`config.mk`:
```
export PLATFORM = asap7
export DESIGN_NAME = vga_rect_fill_flat
export DESIGN_NICKNAME = d
export VERILOG_FILES = /design/src/rtl/vga_pkg.sv /design/src/rtl/vga_rect_fill_if.sv /design/src/rtl/vga_rect_fill_raster_counter.sv /design/src/rtl/vga_rect_fill.sv /design/src/flat_wrapper.sv
export SDC_FILE = /design/constraint.sdc
export NUM_CORES = 1
export LEC_CHECK = 0
export BUFFER_PORTS_ARGS = -buffer_cell BUFx2_ASAP7_75t_R
export CORE_UTILIZATION = 40
export CORNER = TC
export CTS_CLUSTER_DIAMETER = 20
export DETAILED_ROUTE_END_ITERATION = 10
export GPL_ROUTABILITY_DRIVEN = 0
export GPL_TIMING_DRIVEN = 0
export PLACE_DENSITY = 0.59
export SETUP_SLACK_MARGIN = 15.0
export SYNTH_ARGS = -nofsm -noshare
export SYNTH_HDL_FRONTEND = slang
export SYNTH_SLANG_ARGS = --single-unit
export TNS_END_PERCENT = 1
```
`constraint.sdc`:
```
# times in ps, capacitances in fF
create_clock -name CLOCK_50 -period 650 [get_ports CLOCK_50]
set_input_delay 130 -clock CLOCK_50 [delete_from_list [all_inputs] [get_ports CLOCK_50]]
set_output_delay 130 -clock CLOCK_50 [all_outputs]
set_load 0.5 [all_outputs]
```
`src/rtl/vga_pkg.sv`:
```
// Shared widths, screen constants and FSM state type for the
// rectangle fill engine.
package vga_pkg;
    localparam int X_W      = 8;
    localparam int Y_W      = 7;
    localparam int COLOUR_W = 3;
    localparam int MAX_X    = 160;
    localparam int MAX_Y    = 120;

    typedef logic [COLOUR_W-1:0] colour_t;

    typedef enum logic {
        IDLE,
        FILL
    } rect_state_t;
endpackage

```
`src/rtl/vga_rect_fill_if.sv`:
```
// Command and pixel-port bundle between drawing logic and the fill engine.
interface vga_rect_fill_if;
    import vga_pkg::*;

    logic                start;
    logic [X_W-1:0]      x0;
    logic [Y_W-1:0]      y0;
    logic [X_W-1:0]      w;
    logic [Y_W-1:0]      h;
    colour_t             colour_in;
    logic                busy;
    logic                done;
    logic [X_W-1:0]      x;
    logic [Y_W-1:0]      y;
    colour_t             colour;
    logic                plot;

    modport master (
        output start, x0, y0, w, h, colour_in,
        input  busy, done, x, y, colour, plot
    );

    modport slave (
        input  start, x0, y0, w, h, colour_in,
        output busy, done, x, y, colour, plot
    );
endinterface

```
`src/rtl/vga_rect_fill_raster_counter.sv`:
```
// Column/row raster counters for the fill engine; col_nx/row_nx give
// the position that will be current after the next edge.
module raster_counter
    import vga_pkg::*;
(
    input  logic           clk,
    input  logic           rst,
    input  logic           clear,
    input  logic           en,
    input  logic [X_W-1:0] w,
    input  logic [Y_W-1:0] h,
    output logic [X_W-1:0] col_nx,
    output logic [Y_W-1:0] row_nx,
    output logic           last,
    output logic           advance
);
    logic [X_W-1:0] col_q, col_d;
    logic [Y_W-1:0] row_q, row_d;
    logic           col_wrap;

    assign col_wrap = (col_q == w - X_W'(1));
    assign last     = col_wrap && (row_q == h - Y_W'(1));
    assign advance  = en && !last;
    assign col_nx   = col_d;
    assign row_nx   = row_d;

    always_comb begin
        col_d = col_q;
        row_d = row_q;
        if (clear) begin
            col_d = '0;
            row_d = '0;
        end else if (advance) begin
            col_d = col_wrap ? '0 : col_q + X_W'(1);
            row_d = col_wrap ? row_q + Y_W'(1) : row_q;
        end
    end

    always_ff @(posedge clk) begin
        if (rst) begin
            col_q <= '0;
            row_q <= '0;
        end else begin
            col_q <= col_d;
            row_q <= row_d;
        end
    end
endmodule

```
`src/rtl/vga_rect_fill.sv`:
```
// Rectangle fill engine: one pixel per clock in raster order.
// Define VGA_RECT_CLIP_EN to suppress plot for off-screen pixels.
module vga_rect_fill
    import vga_pkg::*;
(
    input  logic           CLOCK_50,
    input  logic           reset,
    vga_rect_fill_if.slave bus
);
    rect_state_t    state_q, state_d;
    logic [X_W-1:0] x0_q, x0_d, w_q, w_d, x_q, x_d;
    logic [Y_W-1:0] y0_q, y0_d, h_q, h_d, y_q, y_d;
    colour_t        fc_q, fc_d, colour_q, colour_d;
    logic           plot_q, plot_d, busy_q, busy_d, done_q, done_d;

    logic           clear, pix_vld, in_scr;
    logic [X_W-1:0] col_nx, bx, px;
    logic [Y_W-1:0] row_nx, by, py;
    colour_t        bc;
    logic           last, advance;
`ifdef VGA_RECT_CLIP_EN
    logic [X_W:0]   ux;
    logic [Y_W:0]   uy;
`endif

    raster_counter u_cnt (
        .clk     (CLOCK_50),
        .rst     (reset),
        .clear   (clear),
        .en      (state_q == FILL),
        .w       (w_q),
        .h       (h_q),
        .col_nx  (col_nx),
        .row_nx  (row_nx),
        .last    (last),
        .advance (advance)
    );

    always_comb begin
        state_d  = state_q;
        x0_d     = x0_q;
        y0_d     = y0_q;
        w_d      = w_q;
        h_d      = h_q;
        fc_d     = fc_q;
        busy_d   = busy_q;
        done_d   = 1'b0;
        clear    = 1'b0;
        pix_vld  = 1'b0;
        unique case (state_q)
            IDLE: begin
                busy_d = 1'b0;
                if (bus.start) begin
                    x0_d = bus.x0;
                    y0_d = bus.y0;
                    w_d  = bus.w;
                    h_d  = bus.h;
                    fc_d = bus.colour_in;
                    if (bus.w == '0 || bus.h == '0) begin
                        done_d = 1'b1;
                    end else begin
                        clear   = 1'b1;
                        pix_vld = 1'b1;
                        busy_d  = 1'b1;
                        state_d = FILL;
                    end
                end
            end
            FILL: begin
                if (advance) begin
                    pix_vld = 1'b1;
                end else if (last) begin
                    done_d  = 1'b1;
                    busy_d  = 1'b0;
                    state_d = IDLE;
                end
            end
            default: state_d = IDLE;
        endcase

        // First pixel comes straight from the command inputs.
        bx = (state_q == IDLE) ? bus.x0 : x0_q;
        by = (state_q == IDLE) ? bus.y0 : y0_q;
        bc = (state_q == IDLE) ? bus.colour_in : fc_q;
`ifdef VGA_RECT_CLIP_EN
        ux     = {1'b0, bx} + {1'b0, col_nx};
        uy     = {1'b0, by} + {1'b0, row_nx};
        px     = ux[X_W-1:0];
        py     = uy[Y_W-1:0];
        in_scr = (int'(ux) < MAX_X) && (int'(uy) < MAX_Y);
`else
        px     = bx + col_nx;
        py     = by + row_nx;
        in_scr = 1'b1;
`endif
        plot_d   = pix_vld && in_scr;
        x_d      = plot_d ? px : x_q;
        y_d      = plot_d ? py : y_q;
        colour_d = plot_d ? bc : colour_q;
    end

    always_ff @(posedge CLOCK_50) begin
        if (reset) begin
            state_q  <= IDLE;
            x0_q     <= '0;
            y0_q     <= '0;
            w_q      <= '0;
            h_q      <= '0;
            fc_q     <= '0;
            x_q      <= '0;
            y_q      <= '0;
            colour_q <= '0;
            plot_q   <= 1'b0;
            busy_q   <= 1'b0;
            done_q   <= 1'b0;
        end else begin
            state_q  <= state_d;
            x0_q     <= x0_d;
            y0_q     <= y0_d;
            w_q      <= w_d;
            h_q      <= h_d;
            fc_q     <= fc_d;
            x_q      <= x_d;
            y_q      <= y_d;
            colour_q <= colour_d;
            plot_q   <= plot_d;
            busy_q   <= busy_d;
            done_q   <= done_d;
        end
    end

    assign bus.x      = x_q;
    assign bus.y      = y_q;
    assign bus.colour = colour_q;
    assign bus.plot   = plot_q;
    assign bus.busy   = busy_q;
    assign bus.done   = done_q;
endmodule

```
`src/flat_wrapper.sv`:
```
// flat-port wrapper written by rule: the top's interface ports become plain ports
module vga_rect_fill_flat import vga_pkg::*;
  (CLOCK_50, reset, bus_start, bus_x0, bus_y0, bus_w, bus_h, bus_colour_in, bus_busy, bus_done, bus_x, bus_y, bus_colour, bus_plot);
  vga_rect_fill_if bus_i ();
  input  logic CLOCK_50;
  input  logic reset;
  input wire logic [$bits(bus_i.start)-1:0] bus_start;
  input wire logic [$bits(bus_i.x0)-1:0] bus_x0;
  input wire logic [$bits(bus_i.y0)-1:0] bus_y0;
  input wire logic [$bits(bus_i.w)-1:0] bus_w;
  input wire logic [$bits(bus_i.h)-1:0] bus_h;
  input wire logic [$bits(bus_i.colour_in)-1:0] bus_colour_in;
  output wire logic [$bits(bus_i.busy)-1:0] bus_busy;
  output wire logic [$bits(bus_i.done)-1:0] bus_done;
  output wire logic [$bits(bus_i.x)-1:0] bus_x;
  output wire logic [$bits(bus_i.y)-1:0] bus_y;
  output wire logic [$bits(bus_i.colour)-1:0] bus_colour;
  output wire logic [$bits(bus_i.plot)-1:0] bus_plot;
  assign bus_i.start = bus_start;
  assign bus_i.x0 = bus_x0;
  assign bus_i.y0 = bus_y0;
  assign bus_i.w = bus_w;
  assign bus_i.h = bus_h;
  assign bus_i.colour_in = bus_colour_in;
  assign bus_busy = bus_i.busy;
  assign bus_done = bus_i.done;
  assign bus_x = bus_i.x;
  assign bus_y = bus_i.y;
  assign bus_colour = bus_i.colour;
  assign bus_plot = bus_i.plot;
  vga_rect_fill u_core (.CLOCK_50(CLOCK_50), .reset(reset), .bus(bus_i));
endmodule
```
==> results of run 1 <==
routing by layer:
layer,track usage [%],vias up,share of wire [%]
M4,2.151,28,7.5
M7,0,-,0
M3,13.45,190,44
M5,2.642,0,2.8
M2,18.37,2480,46
M1,-,1884,-
M6,0,0,0
final cells by class:
cell class	count	area, µm²
Multi-Input combinational cell	362	41.10
Inverter	50	2.202
Clock buffer	16	2.274
Sequential cell	69	20.12
Fill cell	845	87.51
Timing Repair Buffer	55	4.010
Buffer	31	2.449
Tap cell	94	2.741
power by group:
| part | switching (µW) | internal (µW) |
|---|---|---|
| Clock | 46.8 | 66.4 |
| Combinational | 49.0 | 50.4 |
| Sequential | 6.90 | 138 |
| Total | 103 | 255 |
worst reg2reg max path, delay by kind of cell (launching register included):
family                   cells  stage delay (ps)
AO/OA/AOI/OAI                3              106
XOR/XNOR                     2               64
adder cells (fa/ha/maj)      1               34
flip-flops                   1               77
AND/OR/NAND/NOR              8              243
per-stage QoR:
| step | total power (µW) | hold slack [ps] | setup WS, ps | std cells |
|---|---|---|---|---|
| after floorplan | 231.7 | 62.68 | 129.6 | 512 |
| after global placement | 249.4 | 64.83 | 69.40 | 661 |
| after detailed placement | 250.3 | 64.79 | 66.08 | 661 |
| after CTS | 359.8 | 64.73 | 115.3 | 677 |
| after global routing | 368.6 | 66.65 | 95.52 | 677 |
| final | 357.7 | 64.22 | 116.8 | 677 |
cell usage in the layout, fill, tap and decap left out, drive strengths merged, types with 3 or more instances in the layout:
cell type | Yosys | final
BUF | 31 | 102
NAND2 | 71 | 71
DFFHQN | 69 | 69
INV | 50 | 50
OA211 | 44 | 44
XNOR2 | 30 | 30
AND3 | 23 | 23
AND2 | 21 | 21
NOR2 | 19 | 19
AO21 | 17 | 17
OA21 | 16 | 16
OR3 | 14 | 14
OR2 | 14 | 14
XOR2 | 14 | 14
OAI21 | 13 | 13
AND4 | 6 | 6
NOR3 | 6 | 6
AO211 | 6 | 6
OR4 | 5 | 5
AO221 | 5 | 5
AOI211 | 4 | 4
AO32 | 4 | 4
AOI21 | 4 | 4
MAJ | 4 | 4
AO22 | 3 | 3
AND5 | 3 | 3
worst max path at each step:
| stage | endpoint | slack [ps] | cells past startpoint |
|---|---|---|---|
| global route | u_core.bus.y[6]$_SDFFE_PP0P_ | 96 | 14 |
| global placement | u_core.bus.y[6]$_SDFFE_PP0P_ | 69 | 14 |
| CTS | u_core.bus.y[6]$_SDFFE_PP0P_ | 115 | 14 |
| finish | u_core.bus.y[6]$_SDFFE_PP0P_ | 117 | 14 |
| detailed placement | u_core.bus.y[6]$_SDFFE_PP0P_ | 66 | 14 |
| floorplan | u_core.bus.y[6]$_SDFFE_PP0P_ | 130 | 13 |
cell families (layout without fill, tap and decap cells):
group	count (synthesis)	count (layout)	share of synthesized area, %
adders and majority gates	6	6	1.417
and+or+nand+nor	185	185	26.16
DFF	69	69	30.54
AOI/OAI and AO/OA	127	127	24.06
buffers and inverters	81	152	7.061
xor gates and xnor gates	44	44	10.76
state kept, by name, summed over array words and instances (netlist names):
| register | flops |
|---|---|
| u_core.x0_q | 8 |
| u_core.u_cnt.col_q | 8 |
| u_core.bus.busy | 1 |
| u_core.u_cnt.row_q | 7 |
| u_core.y0_q | 7 |
| u_core.bus.y | 7 |
| u_core.fc_q | 3 |
| u_core.h_q | 7 |
| u_core.w_q | 8 |
| u_core.bus.plot | 1 |
| u_core.bus.colour | 3 |
| u_core.bus.x | 8 |
| u_core.bus.done | 1 |
==> qor.csv, run 1 <==
metric,value,unit
Vias/cell,6.768,
nature of the critical path startpoint,flip-flop,
total track usage,7.474,%
CTS sink cnt,69,
minimum clock period,533.2,ps
Buf/Inv on CP,0,
DRC,0,
Mean Syn Cell Area,0.1287,µm²
VDD IR max,0.001241,V
Slew HR,68.02,%
CTS buffer count,9,
Detail Route Antenna Nets,0,
crit share post-route,82.03,%
largest net degree at the start of global routing,12,
routed wl M4,100,µm
initial core utilization,40.56,%
RR Endpoint,u_core.bus.y[6]$_SDFFE_PP0P_,
port bufs,55,
Root Buffer,BUFx4,
pwr dens,4776,nW/µm²
post-layout instance area,74.90,µm²
RSZ-0062 raised after global routing,no,
hold crit path type,reg2reg,
layout cell share with drive strength beyond 1,44.60,%
Clock Latency Late Sink,64,ps
Yosys cell types,41,
Critical Path Start,u_core.w_q[1]$_SDFFE_PP0P_,
WL M2,610,µm
hold depth,2,
Synth top cells by count,"NAND2x1, DFFHQNx1, INVx1",
register area share after synthesis,30.54,%
GRT Residual Overflow,0,
"Core Util, Final",46.12,%
HP Start,u_core.bus.x[0]$_SDFFE_PP0P_,
status,"complete, no violations",
Crit. End Element,flip-flop,
Post-Syn Area,65.87,µm²
Critical Path Fanout Max,7,
Via Count,4582,
Critical Path RT,703,ps
Die Y,14.83,µm
drt first-iter violations,98,
ys async rst share,0,%
post-CTS setup buffers,0,
Worst EP arrival,586,ps
Slew @ Worst Pin,102.3,ps
diode count,0,
crit path kind,reg2reg,
Worst R2R Path Depth,14,
TNS Setup,0,ps
crit path cell chain,"AND4x1, XNOR2x2, OA211x2, NAND2x1, NOR3x1, AND2x2, XNOR2x2, AND2x2, FAx1, OR2x2, AO32x1, AO221x1, AND4x1, OR3x1",
vias in the first global route,4297,
Synth area leaders,"DFFHQNx1, NAND2x1, OA211x2",
Clock Pin Slew Worst Setup and Hold Paths,23,ps
H-tree depth,3,
most common cell in the synthesized netlist,NAND2x1,
Final Skew,4.471,ps
Gate Count Post-Synth,512,
Slowest cell on crit path,DFFHQNx1,
worst hold endpoint,u_core.bus.x[0]$_SDFFE_PP0P_,
first-pass GRT wire length,2097,µm
routed len/inst,1.969,µm
predominant post-synthesis flop cell,DFFHQNx1,
synthesized net count,550,
Longest Clk Path Bufs,2,
Final Hold Fails,0,
Layout Nets,616,
first drt pass iteration count,3,
Final setup violation count,0,
Syn-to-layout area delta,13.70,%
die width,14.83,µm
Routed WL,1333,µm
top cell type by total area after synthesis,DFFHQNx1,
FP Rows,47,
family with the most delay on the worst path,simple AND/OR/NAND/NOR gates,
Die ar.,220.0,µm²
Leakage,0.06269,µW
cts hold-fix bufs,0,
DP HPWL,1051,µm
R2R Path Start,u_core.w_q[1]$_SDFFE_PP0P_,
CP max stage delay,77,ps
MaxCap Viol Count,0,
Max Freq,1875,MHz
"FF+latch count, synth",69,
core footprint,162.4,µm²
Ports,57,
M3 Wirelength,583,µm
Max Slew Vio Count,0,
synth warn,1,
placed cell area,72.62,µm²
post-synth top area share,30.54,%
reg2reg setup slack,117,ps
clock tree from TritonCTS,built,
post_cts resized,0,
No activity file was read; power rests on OpenSTA's default activity.
==> run 2, diff against run 1 <==
PLACE_DENSITY = 0.61   (was 0.59)
clock period = 455 ps   (was 650 ps; I/O delays follow)
==> run 2 against run 1 <==
Compared with the run above:
- the run now ends with negative setup slack unresolved
- critical path type unchanged
- die area stayed put
- clock skew is 1.7 ps higher
- routed wire length is 2.6% higher
- sequential power is 42% higher
- via count is 3.4% higher
- utilization is 0.99 points higher
- sequential share of layout area is 0.54 points lower
- clock power is 12% higher
- worst hold slack worse by 5.9 ps
==> qor.csv, run 2 (synthesis results as in run 1) <==
metric,value,unit
status,"complete, but fails checks",
failing checks,negative setup slack,
VDD IR max,0.001737,V
layout cell share with drive strength beyond 1,46.92,%
pre-CTS setup slack,-91.82,ps
Final Hold Fails,0,
MaxCap Viol Count,0,
Root Buffer,BUFx4,
Comb power frac,31.3,%
Clock Latency Late Sink,65,ps
"commonest cells after routing, fill and taps aside","BUFx2, NAND2x1, DFFHQNx1",
first drt pass iteration count,4,
largest net degree at the start of global routing,11,
Final setup violation count,7,
core footprint,162.4,µm²
family with the most delay on the worst path,compound AO/OA/AOI/OAI gates,
Final Skew,6.135,ps
minimum clock period,486.2,ps
Cell Int Power,339.9,µW
Seq pwr share,42.6,%
Clk network pwr share,26.1,%
initial core utilization,40.56,%
Critical Path Fanout Max,7,
Vias/cell,6.816,
Critical Path RT,517,ps
drt first-iter violations,118,
crit path cell chain,"AND4x1, XNOR2x2, OA211x2, AND2x2, AO31x2, AO33x2, BUFx4f, AO22x1, AO221x1, OA211x2, OA211x2, AO221x1",
CP max stage delay,71,ps
Detail Route Antenna Nets,0,
Power Total,484.5,µW
NetSw,144.5,µW
Die ar.,220.0,µm²
GRT Residual Overflow,0,
"Core Util, Final",47.10,%
routed len/inst,1.968,µm
first-pass GRT wire length,2154,µm
H-tree depth,3,
Buf/Inv on CP,1,
"most common cell after layout, fill and taps aside",BUFx2,
FP Rows,47,
Leakage,0.06536,µW
Slowest cell on crit path,DFFHQNx2,
port bufs,55,
CTS sink cnt,69,
CTS buffer count,9,
Slew @ Worst Pin,72.63,ps
total track usage,7.658,%
Longest Clk Path Bufs,2,
cts hold-fix bufs,0,
die width,14.83,µm
Via Count,4737,
Fill cells,827,
clock tree from TritonCTS,built,
crit path kind,reg2reg,
placed cells,661,
Max Slew Vio Count,0,
Syn-to-layout area delta,16.14,%
vias in the first global route,4398,
DRC,0,
crit share post-route,106.8,%
Routed WL,1368,µm
Die Y,14.83,µm
Ports,57,
Sw Ratio,29.83,%
RSZ-0062 raised after global routing,yes,
nature of the critical path startpoint,flip-flop,
hold crit path type,in2reg,
Finished Layout Cells,695,
Crit. End Element,flip-flop,
Layout Nets,635,
number of cells on the critical path,12,
Worst EP arrival,548,ps
DP HPWL,1048,µm
Worst R2R Path Depth,12,
"most used cell, CP",OA211x2,
Clock Pin Slew Worst Setup and Hold Paths,21,ps
Max Freq,2057,MHz
Worst Hold Slack,58.32,ps
Slew HR,77.30,%
diode count,0,
pwr dens,6333,nW/µm²
hold depth,2,
Setup WS post-layout,-31.17,ps
## run 2: cell type report
cell class | count | area [µm²] | share of cell area [%]
multi-input cells | 362 | 41.51 | 54.26
well taps | 94 | 2.741 | 3.583
repair buffers | 74 | 5.701 | 7.452
clock buffers | 15 | 1.662 | 2.173
plain buffers | 31 | 2.552 | 3.335
flip-flops and latches | 69 | 20.14 | 26.32
inverters | 50 | 2.202 | 2.878
## run 2: final timing paths
check / startpoint / slack, ps / to
min: bus_w[1] / 58 / u_core.w_q[1]$_SDFFE_PP0P_
max reg2reg: u_core.w_q[1]$_SDFFE_PP0P_ / -31 / u_core.bus.x[7]$_SDFFE_PP0P_
max: u_core.w_q[1]$_SDFFE_PP0P_ / -31 / u_core.bus.x[7]$_SDFFE_PP0P_
min reg2reg: u_core.bus.x[0]$_SDFFE_PP0P_ / 64 / u_core.bus.x[0]$_SDFFE_PP0P_
## run 2: repair_timing
item                                   CTS  global route
gates resized for setup                  8             3
setup endpoints to repair               14            13
endpoints found under the hold margin    0             0
pin swaps                               17             6
setup buffers                           18             1
## run 2: power groups by stage
| stage | combinational (µW) | sequential [µW] | clock, µW |
|---|---|---|---|
| 6_report | 152 | 206 | 126 |
| 3_3_place_gp | 142 | 215 | 0 |
| 5_1_grt | 160 | 207 | 134 |
| 3_5_place_dp | 143 | 215 | 0 |
| 4_1_cts | 152 | 207 | 128 |
| 2_1_floorplan | 118 | 214 | 0 |
## run 2: metal layers
metal	wire length [µm]	vias up	track usage [%]
M1	-	1921	-
M2	603	2585	18.38
M3	628	195	14.27
M4	97	36	2.115
M5	37	0	2.642
M6	0	0	0
M7	0	-	0
## run 2: metrics by stage
step	TNS, ps	area [µm²]
final	-132.4	76.50
after global routing	-269.9	76.50
after CTS	-145.4	76.31
after detailed placement	-561.2	72.68
after global placement	-527.3	72.68
after floorplan	-175.8	65.93
==> run 3, diff against run 2 <==
SYNTH_HIERARCHICAL = 1   (was default)
SYNTH_MINIMUM_KEEP_SIZE = 0   (was default)
==> run 3 against run 2 <==
Compared with the run above:
- the flow still finishes with violations (negative setup slack)
- routed wire length rose by 8.4%
- register-to-register slack got worse by 63 ps
- count of clock-buffer cells in the layout fell by 3
- utilization fell by 0.15 points
- setup slack got worse by 63 ps
- via count rose by 10%
- global-route usage rose by 0.33 points
- non-clock buffer count fell by 4
- final cell count rose by 9.5%
- critical endpoint is now u_core/bus.x[6]$_SDFFE_PP0P_
==> qor.csv, run 3 <==
metric,value,unit
synth warn,34,
MaxCap Viol Count,0,
initial core utilization,40.60,%
Max Freq,1820,MHz
Synth top cells by count,"DFFHQNx1, INVx1, NAND2x1",
Syn-to-layout area delta,15.65,%
Crit. End Element,flip-flop,
H-tree depth,3,
FP Rows,49,
most common cell in the synthesized netlist,DFFHQNx1,
die width,15.38,µm
VDD IR max,0.001692,V
Root Buffer,BUFx4,
port bufs,56,
clock tree from TritonCTS,built,
core footprint,176.5,µm²
Max Slew Vio Count,0,
routed len/inst,1.949,µm
Post-Syn Area,71.65,µm²
Detail Route Antenna Nets,0,
drt first-iter violations,130,
Vias/cell,6.855,
layout cell share with drive strength beyond 1,47.51,%
Slew HR,74.23,%
Power Total,497.5,µW
pwr dens,6004,nW/µm²
Final setup violation count,17,
first drt pass iteration count,3,
Routed WL,1483,µm
pre-CTS setup slack,-160.8,ps
CTS sink cnt,70,
Mean Syn Cell Area,0.1240,µm²
crit path kind,reg2reg,
Synth area leaders,"DFFHQNx1, OA211x2, NAND2x1",
Worst EP arrival,610,ps
minimum clock period,549.3,ps
predominant post-synthesis flop cell,DFFHQNx1,
Via Count,5217,
GRT Residual Overflow,0,
Leakage,0.07515,µW
failing checks,negative setup slack,
synthesized net count,616,
Slew @ Worst Pin,82.46,ps
top cell type by total area after synthesis,DFFHQNx1,
DP HPWL,1139,µm
Clock Pin Slew Worst Setup and Hold Paths,26,ps
Critical Path RT,516,ps
status,"complete, but fails checks",
total track usage,7.985,%
DRC,0,
largest net degree at the start of global routing,14,
CTS buffer count,9,
post-synth top area share,28.49,%
"FF+latch count, synth",70,
"Core Util, Final",46.96,%
hold crit path type,in2reg,
"most common cell after layout, fill and taps aside",BUFx2,
Final Skew,4.274,ps
Fill cells,911,
"commonest cells after routing, fill and taps aside","BUFx2, DFFHQNx1, INVx1",
nature of the critical path startpoint,flip-flop,
Longest Clk Path Bufs,2,
ys async rst share,0,%
vias in the first global route,5038,
Setup WS post-layout,-94.33,ps
Layout Nets,696,
crit share post-route,120.7,%
Ports,57,
Clock Latency Late Sink,64,ps
Die ar.,236.6,µm²
RSZ-0062 raised after global routing,yes,
Gate Count Post-Synth,578,
Final Hold Fails,0,
first-pass GRT wire length,2386,µm
Die Y,15.38,µm
diode count,0,
register area share after synthesis,28.49,%
Critical Path Fanout Max,4,
Yosys cell types,44,
run 3: cell types whose count changed in the layout (fill, tap and decap cells not counted), sizes merged, moves of 10 or more:
cell	before	now
INV	50	74
AO21	17	29
OR2	14	33
AND3	23	39
XNOR2	30	17
NAND2	71	51
OR3	14	24
run 3: metrics by stage:
| step | hold WS, ps | area [µm²] | instances | TNS (ps) |
|---|---|---|---|---|
| after detailed placement | 58.71 | 78.59 | 732 | -1805 |
| after CTS | 54.99 | 82.76 | 761 | -846.0 |
| after global routing | 52.26 | 82.86 | 761 | -1102 |
| final | 57.15 | 82.86 | 761 | -843.1 |
| after global placement | 58.11 | 78.59 | 732 | -1717 |
| after floorplan | 56.32 | 71.65 | 578 | -1019 |
run 3: layout make-up:
cell class,instances,area [µm²],area share [%]
Tap cell,98,2.858,3.449
Clock inverter,4,0.2916,0.3519
Inverter,70,3.164,3.818
Buffer,32,3.310,3.994
Timing Repair Buffer,69,5.395,6.511
Sequential cell,70,20.41,24.63
Clock buffer,12,1.677,2.024
Multi-Input combinational cell,406,45.75,55.22
run 3: power breakdown:
| group | total [µW] | internal [µW] | switching (µW) | leakage, µW |
|---|---|---|---|---|
| registers | 206 | 198 | 7.77 | 0.0157 |
| logic | 146 | 75.5 | 70.5 | 0.0569 |
| clock network | 145 | 74.0 | 71.4 | 0.00254 |
run 3: cells by family after synthesis:
family | synth area share, %
buf+inv | 8.506
compound gates | 25.42
simple gates | 28.98
flops | 28.49
xor+xnor | 6.939
fa+ha+maj | 1.669
run 3: routing by layer:
metal  part of all wire (%)  global-route usage, %  routed length [µm]
M2                       42                  18.07                 624
M3                       48                  15.95                 718
M4                      6.6                  2.249                  98
M5                      2.8                  2.516                  42
M6                        0                      0                   0
M7                        0                      0                   0
run 3: final timing paths:
path | cells after the start | to | start | slack (ps)
worst max-delay path | 17 | u_core/bus.x[6]$_SDFFE_PP0P_ | u_core/w_q[1]$_SDFFE_PP0P_ | -94
worst min register to register | 1 | u_core/bus.x[0]$_SDFFE_PP0P_ | u_core/bus.x[0]$_SDFFE_PP0P_ | 58
worst max register to register | 17 | u_core/bus.x[6]$_SDFFE_PP0P_ | u_core/w_q[1]$_SDFFE_PP0P_ | -94
worst min-delay path | 2 | u_core/fc_q[2]$_SDFFE_PP0P_ | bus_colour_in[2] | 57
run 3: timing repair:
item / CTS / global route
hold buffers: 0 / 0
gates resized for setup: 26 / 4
endpoints found under the setup margin: 22 / 18
setup buffers: 13 / 0
pin swaps: 18 / 3
run 3: worst max-delay path: stages (launching register included):
cell and delay (ps):
DFFHQNx1 52, INVx1 14, BUFx6f 19, OR5x1 56
OR5x1 50, OA31x2 32, AO211x2 28, BUFx6f 19
AO21x1 23, AND3x4 29, AND3x1 16, INVx1 13
FAx1 27, AO33x2 48, OA31x2 27, MAJx2 30
OA211x2 32, AO221x1 31
